$ cat src/rtl/dp_ram_arbiter.sv
// Two-client round-robin arbiter for a 1W/1R dual-port RAM.
// Reads colliding with the granted write address are held off one cycle.
module dp_ram_arbiter #(
  parameter int ADDR_WIDTH = 8,
  parameter int DATA_WIDTH = 32
) (
  input  logic                    clk_in,
  input  logic                    rst_in,
  input  logic [1:0]              wr_req,
  input  logic [2*ADDR_WIDTH-1:0] wr_addr_bus,
  input  logic [2*DATA_WIDTH-1:0] wr_data_bus,
  output logic [1:0]              wr_gnt,
  input  logic [1:0]              rd_req,
  input  logic [2*ADDR_WIDTH-1:0] rd_addr_bus,
  output logic [1:0]              rd_gnt,
  output logic                    rsp_valid,
  output logic                    rsp_id,
  output logic [DATA_WIDTH-1:0]   rsp_data,
  output logic                    ram_wr_en,
  output logic [ADDR_WIDTH-1:0]   ram_wr_addr,
  output logic [DATA_WIDTH-1:0]   ram_data_in,
  output logic                    ram_rd_en,
  output logic [ADDR_WIDTH-1:0]   ram_rd_addr,
  input  logic [DATA_WIDTH-1:0]   ram_data_out
);

  logic wr_ptr_q, wr_ptr_d;
  logic rd_ptr_q, rd_ptr_d;
  logic rsp_valid_q, rsp_valid_d;
  logic rsp_id_q, rsp_id_d;

  logic                  wr_win, rd_win;
  logic                  wr_any, rd_any;
  logic                  raw_hit, rd_go;
  logic [ADDR_WIDTH-1:0] wr_addr_w, rd_addr_w;
  logic [DATA_WIDTH-1:0] wr_data_w;

  // Winner selection: the pointer only matters when both request.
  always_comb begin
    wr_win = wr_req[1];
    if (wr_req == 2'b11)
      wr_win = wr_ptr_q;
    rd_win = rd_req[1];
    if (rd_req == 2'b11)
      rd_win = rd_ptr_q;

    wr_addr_w = wr_win ? wr_addr_bus[2*ADDR_WIDTH-1:ADDR_WIDTH]
                       : wr_addr_bus[ADDR_WIDTH-1:0];
    wr_data_w = wr_win ? wr_data_bus[2*DATA_WIDTH-1:DATA_WIDTH]
                       : wr_data_bus[DATA_WIDTH-1:0];
    rd_addr_w = rd_win ? rd_addr_bus[2*ADDR_WIDTH-1:ADDR_WIDTH]
                       : rd_addr_bus[ADDR_WIDTH-1:0];

    wr_any  = (|wr_req) && !rst_in;
    rd_any  = (|rd_req) && !rst_in;
    raw_hit = wr_any && (rd_addr_w == wr_addr_w);
    rd_go   = rd_any && !raw_hit;
  end

  always_comb begin
    wr_ptr_d    = wr_any ? ~wr_win : wr_ptr_q;
    rd_ptr_d    = rd_go ? ~rd_win : rd_ptr_q;
    rsp_valid_d = rd_go;
    rsp_id_d    = rd_go ? rd_win : rsp_id_q;
  end

  always_ff @(posedge clk_in) begin
    if (rst_in) begin
      wr_ptr_q    <= 1'b0;
      rd_ptr_q    <= 1'b0;
      rsp_valid_q <= 1'b0;
      rsp_id_q    <= 1'b0;
    end else begin
      wr_ptr_q    <= wr_ptr_d;
      rd_ptr_q    <= rd_ptr_d;
      rsp_valid_q <= rsp_valid_d;
      rsp_id_q    <= rsp_id_d;
    end
  end

  always_comb begin
    wr_gnt      = 2'b00;
    rd_gnt      = 2'b00;
    ram_wr_en   = wr_any;
    ram_wr_addr = '0;
    ram_data_in = '0;
    ram_rd_en   = rd_go;
    ram_rd_addr = '0;
    if (wr_any) begin
      wr_gnt      = wr_win ? 2'b10 : 2'b01;
      ram_wr_addr = wr_addr_w;
      ram_data_in = wr_data_w;
    end
    if (rd_go) begin
      rd_gnt      = rd_win ? 2'b10 : 2'b01;
      ram_rd_addr = rd_addr_w;
    end
  end

  // A response landing while reset is held is dropped.
  assign rsp_valid = rsp_valid_q && !rst_in;
  assign rsp_id    = rsp_id_q;
  assign rsp_data  = ram_data_out;

endmodule

$ cat config.mk
export PLATFORM = asap7
export DESIGN_NAME = dp_ram_arbiter
export DESIGN_NICKNAME = d
export VERILOG_FILES = /design/src/rtl/dp_ram_arbiter.sv
export SDC_FILE = /design/constraint.sdc
export NUM_CORES = 1
export LEC_CHECK = 0
export BUFFER_PORTS_ARGS = -buffer_cell BUFx2_ASAP7_75t_R
export CAP_MARGIN = 5
export CELL_PAD_IN_SITES_DETAIL_PLACEMENT = 0
export CELL_PAD_IN_SITES_GLOBAL_PLACEMENT = 1
export CORE_MARGIN = 1.2
export CORE_UTILIZATION = 21
export CORNER = TC
export DETAILED_ROUTE_END_ITERATION = 8
export HOLD_SLACK_MARGIN = 10.0
export PLACE_DENSITY = 0.76
export SLEW_MARGIN = 10
export SYNTH_ARGS = -nofsm -noshare
export SYNTH_HDL_FRONTEND = slang
export SYNTH_SLANG_ARGS = --single-unit
$ cat constraint.sdc
# times in ps, capacitances in fF
create_clock -name clk_in -period 360 [get_ports clk_in]
set_input_delay 36 -clock clk_in [delete_from_list [all_inputs] [get_ports clk_in]]
set_output_delay 36 -clock clk_in [all_outputs]
set_load 1 [all_outputs]
# Yosys cells after proc, flatten, opt, wreduce, memory -nomap -nowiden

Index checks and enable logic that the tools add are counted.

Equal/unequal tests: 3
Mux-type cells: 12
Bitwise operators: 2
Reductions and logical operators: 9

Operators by type and width:

| kind                                       | number |
|---|---|
| 32-bit two-way mux                         | 2 |
| 8-bit two-way mux                          | 4 |
| 8-bit equality test                        | 1 |
| 2-bit two-way mux                          | 4 |
| 1-bit logical AND                          | 5 |
| 2-bit equality test, second input constant | 2 |
| 2-bit OR reduction                         | 2 |
| 1-bit zero test                            | 2 |
| 1-bit two-way mux                          | 2 |
| 1-bit NOT                                  | 2 |

Register bits: 4
Output and inout port bits: 88
Logic and storage cells: 30

# Logic depth before layout (Yosys ltp)

Gate-level depths: netlist of the first run.

Word-level depth: 8
Mapped depth: 10

# Worst setup path before layout of the first run

Ideal clock, no wire load.

Kind: reg-to-output
From: register wr_ptr_q
To: output ram_rd_addr[0]
Arrival: 321.7 ps
Data required time: 324.0 ps
Slack: 2.3 ps
Stages on the path, launching flop included: 11
Buffers on the path: 3
Cells stage by stage: DFFHQNx1 AND2x4 BUFx12f OR3x1 NAND2x1 XOR2x2 OR5x1 BUFx6f OA21x2 BUFx12f AND2x4

Word-level cells in the longest chain between the ends: 7

Ends and longest elaborated chain:

| what                   | line | source |
|---|---|---|
| from (decl)            | 27   | `logic wr_ptr_q, wr_ptr_d;` |
| from (signal assigned) | 74   | `wr_ptr_q <= wr_ptr_d;` |
| 1-bit two-way mux      | 41   | `if (wr_req == 2'b11)` |
| 8-bit two-way mux      | 47   | `wr_addr_w = wr_win ? wr_addr_bus[2*ADDR_WIDTH-1:ADDR_WIDTH]` |
| 8-bit equality test    | 56   | `raw_hit = wr_any && (rd_addr_w == wr_addr_w);` |
| 1-bit logical AND      | 56   |  |
| 1-bit zero test        | 57   | `rd_go = rd_any && !raw_hit;` |
| 1-bit logical AND      | 57   |  |
| named net ram_rd_en    | 22   | `output logic ram_rd_en,` |
| 8-bit two-way mux      | 94   | `if (rd_go) begin` |
| to (decl)              | 23   | `output logic [ADDR_WIDTH-1:0] ram_rd_addr,` |

The timed path passes the listed nets, and every way through them passes these cells.

# Final worst setup path of the first run

From: register wr_ptr_q
To: output ram_rd_addr[2]

Word-level cells in the longest chain between the ends: 7

Ends and longest elaborated chain:

| what                | line |
|---|---|
| 1-bit two-way mux   | 41 |
| 8-bit two-way mux   | 47 |
| 8-bit equality test | 56 |
| 1-bit logical AND   | 56 |
| 1-bit zero test     | 57 |
| 1-bit logical AND   | 57 |
| 8-bit two-way mux   | 94 |

No other way between the ends.

==> impl_metrics.json, run 1 <==
{
  "worst-r2r-cell-count": 9,
  "asyncSetResetFlopFracSynth_pct": 0,
  "synthTopCellsByArea": "AND3x1 (15%), BUFx2 (13%), AO21x1 (13%)",
  "die_height_um": 13.3,
  "timing.critical_path.buf_inv": 1,
  "cts-root-to-sink-buffers": 2,
  "pin_count": 222,
  "yosys.area.top_type": "AND3x1",
  "via_count": 2837,
  "synthesis.area_per_instance_um2": 0.0956,
  "synth_simple_gate_area_share_pct": 47.1,
  "reg2reg_setup_slack_ps": 37,
  "clkTransAtPathRegs_ps": 10,
  "critical_path.reg2reg.endpoint": "rsp_id$_SDFFE_PP0P_",
  "yosys_register_bits": 4,
  "critical_path.endpoint_type": "primary output",
  "antenna_violating_nets_post_route": 0,
  "drt-initial-drc-count": 24,
  "critPathSlowestCell": "DFFHQNx1",
  "hold_path_class": "primary input to register",
  "dp.cells": 471,
  "route.detailed.wl_per_inst_um": 1.87,
  "hold-worst-slack_ps": 35.5,
  "leakage_nw": 35.7,
  "drive_gt1_share_pct": 63.6,
  "worst-endpoint-required_ps": 324,
  "number_of_buffers_created_by_cts": 3,
  "synth_comb_area_leader": "simple AND/OR/NAND/NOR gates",
  "number_of_max_capacitance_violations_reported": 0,
  "finalSetupViolCount": 11,
  "detail_route.vias_per_cell": 5.96,
  "grt_max_degree": 35,
  "gp_routability_congestion": 0.520,
  "ys_seq_area_share_pct": 4.68,
  "first_global_vias": 2725,
  "wirelength_um": 888,
  "critical_path.startpoint": "wr_ptr_q$_SDFFE_PP0P_",
  "clk-insertion-delay-late_ps": 44,
  "port-buffer-count": 157,
  "totalNegativeSetupSlack_ps": -346,
  "synth.net_count": 395,
  "r2r_start": "rd_ptr_q$_SDFFE_PP0P_",
  "outcome": "finished with violations",
  "dr.pass1.iters": 2,
  "cts.htree.levels": 1,
  "clock_skew_ps": 0.854,
  "n_antenna_cell": 0,
  "path_delay_family": "simple AND/OR/NAND/NOR gates",
  "max_freq_mhz": 2530,
  "crit_path_cell_trace": "AND2x4, OR3x1, NAND2x1, XOR2x2, OR5x1, OA21x2, AND2x4, BUFx6f",
  "setup_ws_ps": -35.6,
  "post_synth_most_frequent_cells": "BUFx2 (46), AND3x1 (43), AO21x1 (38), AND2x2 (36), INVx1 (11)",
  "fin_cells": 476,
  "dpl.hpwl_um": 755,
  "global_route.overflow_total": 0,
  "grt_pass1_wl_mm": 1.36,
  "synthesis.area_um2": 24.9,
  "timing.hold.worst.start": "rst_in",
  "netlist_instances": 261,
  "worst_path_most_repeated_cell": "AND2x4",
  "yosys.area_share.adder_pct": 0,
  "post_synth_xor_area_fraction_pct": 3.86,
  "core_region_area_um2": 114,
  "period_minus_slack_ps": 396,
  "cts-root-buf": "BUFx4",
  "flow.area_growth_from_synthesis_pct": 52.5,
  "worst-slew-pin-transition_ps": 79.7,
  "timing.hold.worst_endpoint": "wr_ptr_q$_SDFFE_PP0P_",
  "crit_type": "register to primary output",
  "initial_core_util_pct": 21.8,
  "die_area_um2": 177,
  "rsz0062_at_grt": "yes",
  "pwr_density_cell_nw_per_um2": 4240,
  "floorplan.rows": 39,
  "crit_arrival_ps": 360,
  "timing.final.max_slew_violations": 0,
  "synth-compound-area-share_pct": 24.7,
  "synth_warnings": 1,
  "finalCritPeriodShare_pct": 110,
  "failed_checks": "setup timing",
  "irDropWorstVdd_mv": 1.24,
  "setup.worst_path.start_class": "register",
  "cts_num_sinks": 4,
  "timing.slew.headroom_pct": 75.1,
  "synthDominantCellAreaShare_pct": 15.1,
  "postCtsHoldBufs": 0,
  "ys_types": 29,
  "fp.dieW_um": 13.3,
  "yosys_most_used_dff": "DFFHQNx1",
  "finalNetCount": 534,
  "dpl-instance-area_um2": 36.9,
  "postLayoutCellArea_um2": 38.0,
  "yosys.cell_count.top_type": "BUFx2",
  "tritoncts": "done",
  "holdPathStages": 3,
  "grt.total_usage_pct": 5.73,
  "finalHoldViolCount": 0,
  "drc_errors": 0,
  "worst_path_fanout_max": 11,
  "largest_stage_delay_on_the_critical_path_ps": 60
}
[per-stage QoR]
stage / power, mW / setup WS, ps / utilization (%)
floorplan: 0.0995 / 2.34 / -
global route: 0.169 / -49.0 / 33.3
finish: 0.161 / -35.6 / 33.3
global placement: 0.137 / 0.165 / 32.2
CTS: 0.163 / -36.5 / 33.3
detailed placement: 0.138 / -2.06 / 32.2
[power by group]
| group | switching, mW | internal (mW) | leakage, nW |
|---|---|---|---|
| Sequential | 0.00152 | 0.0153 | 0.915 |
| Clock | 0.00547 | 0.0148 | 0.358 |
| Combinational | 0.0511 | 0.0731 | 34.4 |
| Total | 0.0581 | 0.103 | 35.7 |
[registers in the layout, summed over array words and instances, names as in the netlist]
| name | cells |
|---|---|
| wr_ptr_q | 1 |
| rsp_valid_q | 1 |
| rd_ptr_q | 1 |
| rsp_id | 1 |
[area by class of cell]
type | count | area [um^2]
repair buffers | 183 | 14.6
well taps | 78 | 2.27
fillers | 570 | 76.3
inverters | 15 | 0.744
flip-flops and latches | 4 | 1.17
multi-input cells | 193 | 19.0
clock buffers | 3 | 0.306
[layout by cell type, fill, tap and decap left out, types with 2 or more instances in the layout]
master      n
DFFHQNx1    4
OR5x1       2
BUFx2     146
NAND2x2     2
INVx1      11
BUFx4       3
XNOR2x2     3
OR3x1       9
OAI21x1     7
AND2x4     10
AND2x2     36
AND3x1     43
AO32x1      2
NOR2x1      8
AOI21x1     8
NAND2x1     8
XOR2x2      3
AOI22x1     2
OR3x2       2
INVx2       3
OA21x2      5
BUFx6f     12
BUFx3      25
AO21x1     38
[layer usage]
| layer | wire length, um | GRT usage (%) | vias up |
|---|---|---|---|
| M1 | - | - | 1128 |
| M2 | 336 | 12.5 | 1338 |
| M3 | 334 | 9.29 | 233 |
| M4 | 117 | 2.73 | 128 |
| M5 | 99 | 3.95 | 10 |
| M6 | 1 | 0.139 | 0 |
| M7 | 0 | 0 | - |
[cells by family (layout without fill, tap and decap cells)]
kind of cell,Yosys count,count (layout)
XOR/XNOR,6,6
buffers and inverters,65,201
AND/OR/NAND/NOR,124,124
AO/OA/AOI/OAI,62,63
flip-flops,4,4
[worst register-to-register path, stage by stage, from the launching register on]
cell	delay (ps)
DFFHQNx1	64
NAND2x2	34
NAND2x2	21
BUFx6f	22
AO21x1	25
XNOR2x2	30
OR3x1	37
BUFx3	26
AO32x1	31
OR3x1	29
[how the worst max path moves through the flow]
| stage | endpoint | slack (ps) | cells past startpoint |
|---|---|---|---|
| after floorplan | ram_rd_addr[0] | 2 | 10 |
| after global placement | ram_rd_addr[4] | 0.2 | 8 |
| after detailed placement | ram_rd_addr[6] | -2 | 8 |
| after CTS | ram_rd_addr[6] | -37 | 8 |
| after global routing | ram_rd_addr[2] | -49 | 9 |
| final | ram_rd_addr[2] | -36 | 8 |
[repair_timing]
action / in CTS / in global routing
resized for setup: 20 / 0
cloned: 1 / 0
pin swaps: 2 / 1
setup endpoints to repair: 11 / 11
setup buffers: 1 / 0
(Power assumes the default switching activity.)
==> run 2, diff against run 1 <==
clock period = 340 ps   (was 360 ps; I/O delays follow)
==> run 2 against run 1 <==
Against the previous run:
- the flow still finishes with violations (setup timing)
- hold slack worse by 1.8 ps
- clock power rose by 8%
- critical path depth is the same
- global-route usage up 0.14 points
- total power up 7.8%
- non-clock buffer count is 5 higher
- sequential share of layout area hardly changed
- utilization increased by 0.43 points
- setup slack lost 19 ps
- routed wire length up 0.23%
- first-iteration DRC count increased to 3.6 times the previous value
==> impl_metrics.json, run 2 (synthesis gave the netlist of run 1 again) <==
{
  "m4WireLength_um": 132,
  "fillerInstances": 576,
  "first_global_vias": 2817,
  "cts-root-to-sink-buffers": 2,
  "timing.slew.headroom_pct": 71.6,
  "tritoncts": "done",
  "floorplan.rows": 39,
  "crit_arrival_ps": 360,
  "outcome": "finished with violations",
  "number_of_max_capacitance_violations_reported": 0,
  "layout_common_cells": "BUFx2 (146), AND3x1 (43), AO21x1 (38)",
  "crit_type": "register to primary output",
  "largest_stage_delay_on_the_critical_path_ps": 65,
  "dpl.hpwl_um": 764,
  "die_area_um2": 177,
  "wirelength_um": 890,
  "route.detailed.wl_per_inst_um": 1.85,
  "port-buffer-count": 157,
  "setup.worst_path.start_class": "register",
  "finalSetupViolCount": 11,
  "finalCoreUtilization_pct": 33.7,
  "max_freq_mhz": 2540,
  "grt.total_usage_pct": 5.86,
  "gp_routability_congestion": 0.528,
  "leakage_nw": 36.3,
  "via_count": 2850,
  "cts.htree.levels": 1,
  "cts-root-buf": "BUFx4",
  "flow.area_growth_from_synthesis_pct": 54.5,
  "crit_path_cell_trace": "AND2x2, OR3x2, AOI22x1, OAI22x1, OR5x1, OA21x2, AND2x4, BUFx6f",
  "drive_gt1_share_pct": 64.3,
  "drc_errors": 0,
  "die_height_um": 13.3,
  "drt-initial-drc-count": 87,
  "core_region_area_um2": 114,
  "n_antenna_cell": 0,
  "dr.pass1.iters": 3,
  "worst_path_fanout_max": 6,
  "fp.dieW_um": 13.3,
  "pwr_density_cell_nw_per_um2": 4510,
  "postCtsSetupRepairBufs": 0,
  "timing.final.max_slew_violations": 0,
  "fin_cells": 481,
  "reg2reg_setup_slack_ps": 17,
  "worst-endpoint-required_ps": 306,
  "detail_route.vias_per_cell": 5.93,
  "period_minus_slack_ps": 394,
  "cts_num_sinks": 4,
  "setup_ws_ps": -54.3,
  "layout.cells.most_common": "BUFx2",
  "initial_core_util_pct": 21.8,
  "rsz0062_at_grt": "yes",
  "number_of_buffers_created_by_cts": 3,
  "hold_path_class": "primary input to register",
  "failed_checks": "setup timing",
  "clk-insertion-delay-late_ps": 45,
  "global_route.overflow_total": 0,
  "grt_max_degree": 35,
  "critPathSlowestCell": "DFFHQNx1",
  "dp.cells": 477,
  "routedLengthm2_um": 335,
  "finalHoldViolCount": 0,
  "finalNetCount": 539,
  "critical_path.endpoint_type": "primary output",
  "worst-slew-pin-transition_ps": 90.8,
  "pin_count": 222,
  "finalCritPeriodShare_pct": 116,
  "clock_skew_ps": 1.03,
  "irDropWorstVdd_mv": 0.991,
  "totalNegativeSetupSlack_ps": -543,
  "postCtsHoldBufs": 0,
  "grt_pass1_wl_mm": 1.39,
  "antenna_violating_nets_post_route": 0,
  "wl_m3_um": 344,
  "clkTransAtPathRegs_ps": 11
}
run 2: cell type report:
type	instances	area, um^2	area share [%]
clock buffers	3	0.306	0.795
repair buffers	188	15.0	39.0
inverters	15	0.744	1.93
multi-input cells	193	19.0	49.4
flip-flops and latches	4	1.17	3.03
well taps	78	2.27	5.90
run 2: final timing paths:
| path | end | from | cells after the start |
|---|---|---|---|
| setup / recovery | ram_rd_addr[0] | rd_ptr_q$_SDFFE_PP0P_ | 8 |
| hold / removal | wr_ptr_q$_SDFFE_PP0P_ | rst_in | 3 |
| setup reg to reg | rsp_id$_SDFFE_PP0P_ | rd_ptr_q$_SDFFE_PP0P_ | 9 |
| hold reg to reg | wr_ptr_q$_SDFFE_PP0P_ | wr_ptr_q$_SDFFE_PP0P_ | 2 |
run 2: stage by stage:
step	total power, mW	area (um^2)	worst slack (ps)	hold WS (ps)
after detailed placement	0.149	37.4	-16.0	68.0
after floorplan	0.106	25.0	-10.8	46.8
final	0.174	38.5	-54.3	33.7
after global placement	0.148	37.4	-13.8	68.0
after global routing	0.182	38.5	-64.4	35.5
after CTS	0.175	38.5	-55.0	34.3
run 2: critical path: cells and delay by family (launching register included):
kind | cells | cell delay (ps)
AND/OR/NAND/NOR | 4 | 160
AO/OA/AOI/OAI | 3 | 72
buffers and inverters | 1 | 16
flip-flops | 1 | 65
run 2: metal layers:
layer  up-vias  track usage (%)  share of wire, %
M1        1138                -                 -
M2        1350             12.8                38
M3         242             10.0                39
M4         108             2.82                15
M5          12             3.22               8.5
M6           0            0.209              0.11
M7           -                0                 0
run 2: report_power, final:
| group | leakage, nW | switching [mW] | internal [mW] | total, mW |
|---|---|---|---|---|
| Combinational | 35.0 | 0.0551 | 0.0790 | 0.134 |
| Sequential | 0.915 | 0.00161 | 0.0162 | 0.0178 |
| Clock | 0.358 | 0.00626 | 0.0157 | 0.0219 |
run 2: repair_timing:
item / in CTS / in global routing
gates cloned: 1 / 0
gates resized for setup: 20 / 0
pin swaps: 1 / 0
setup endpoints to repair: 11 / 38
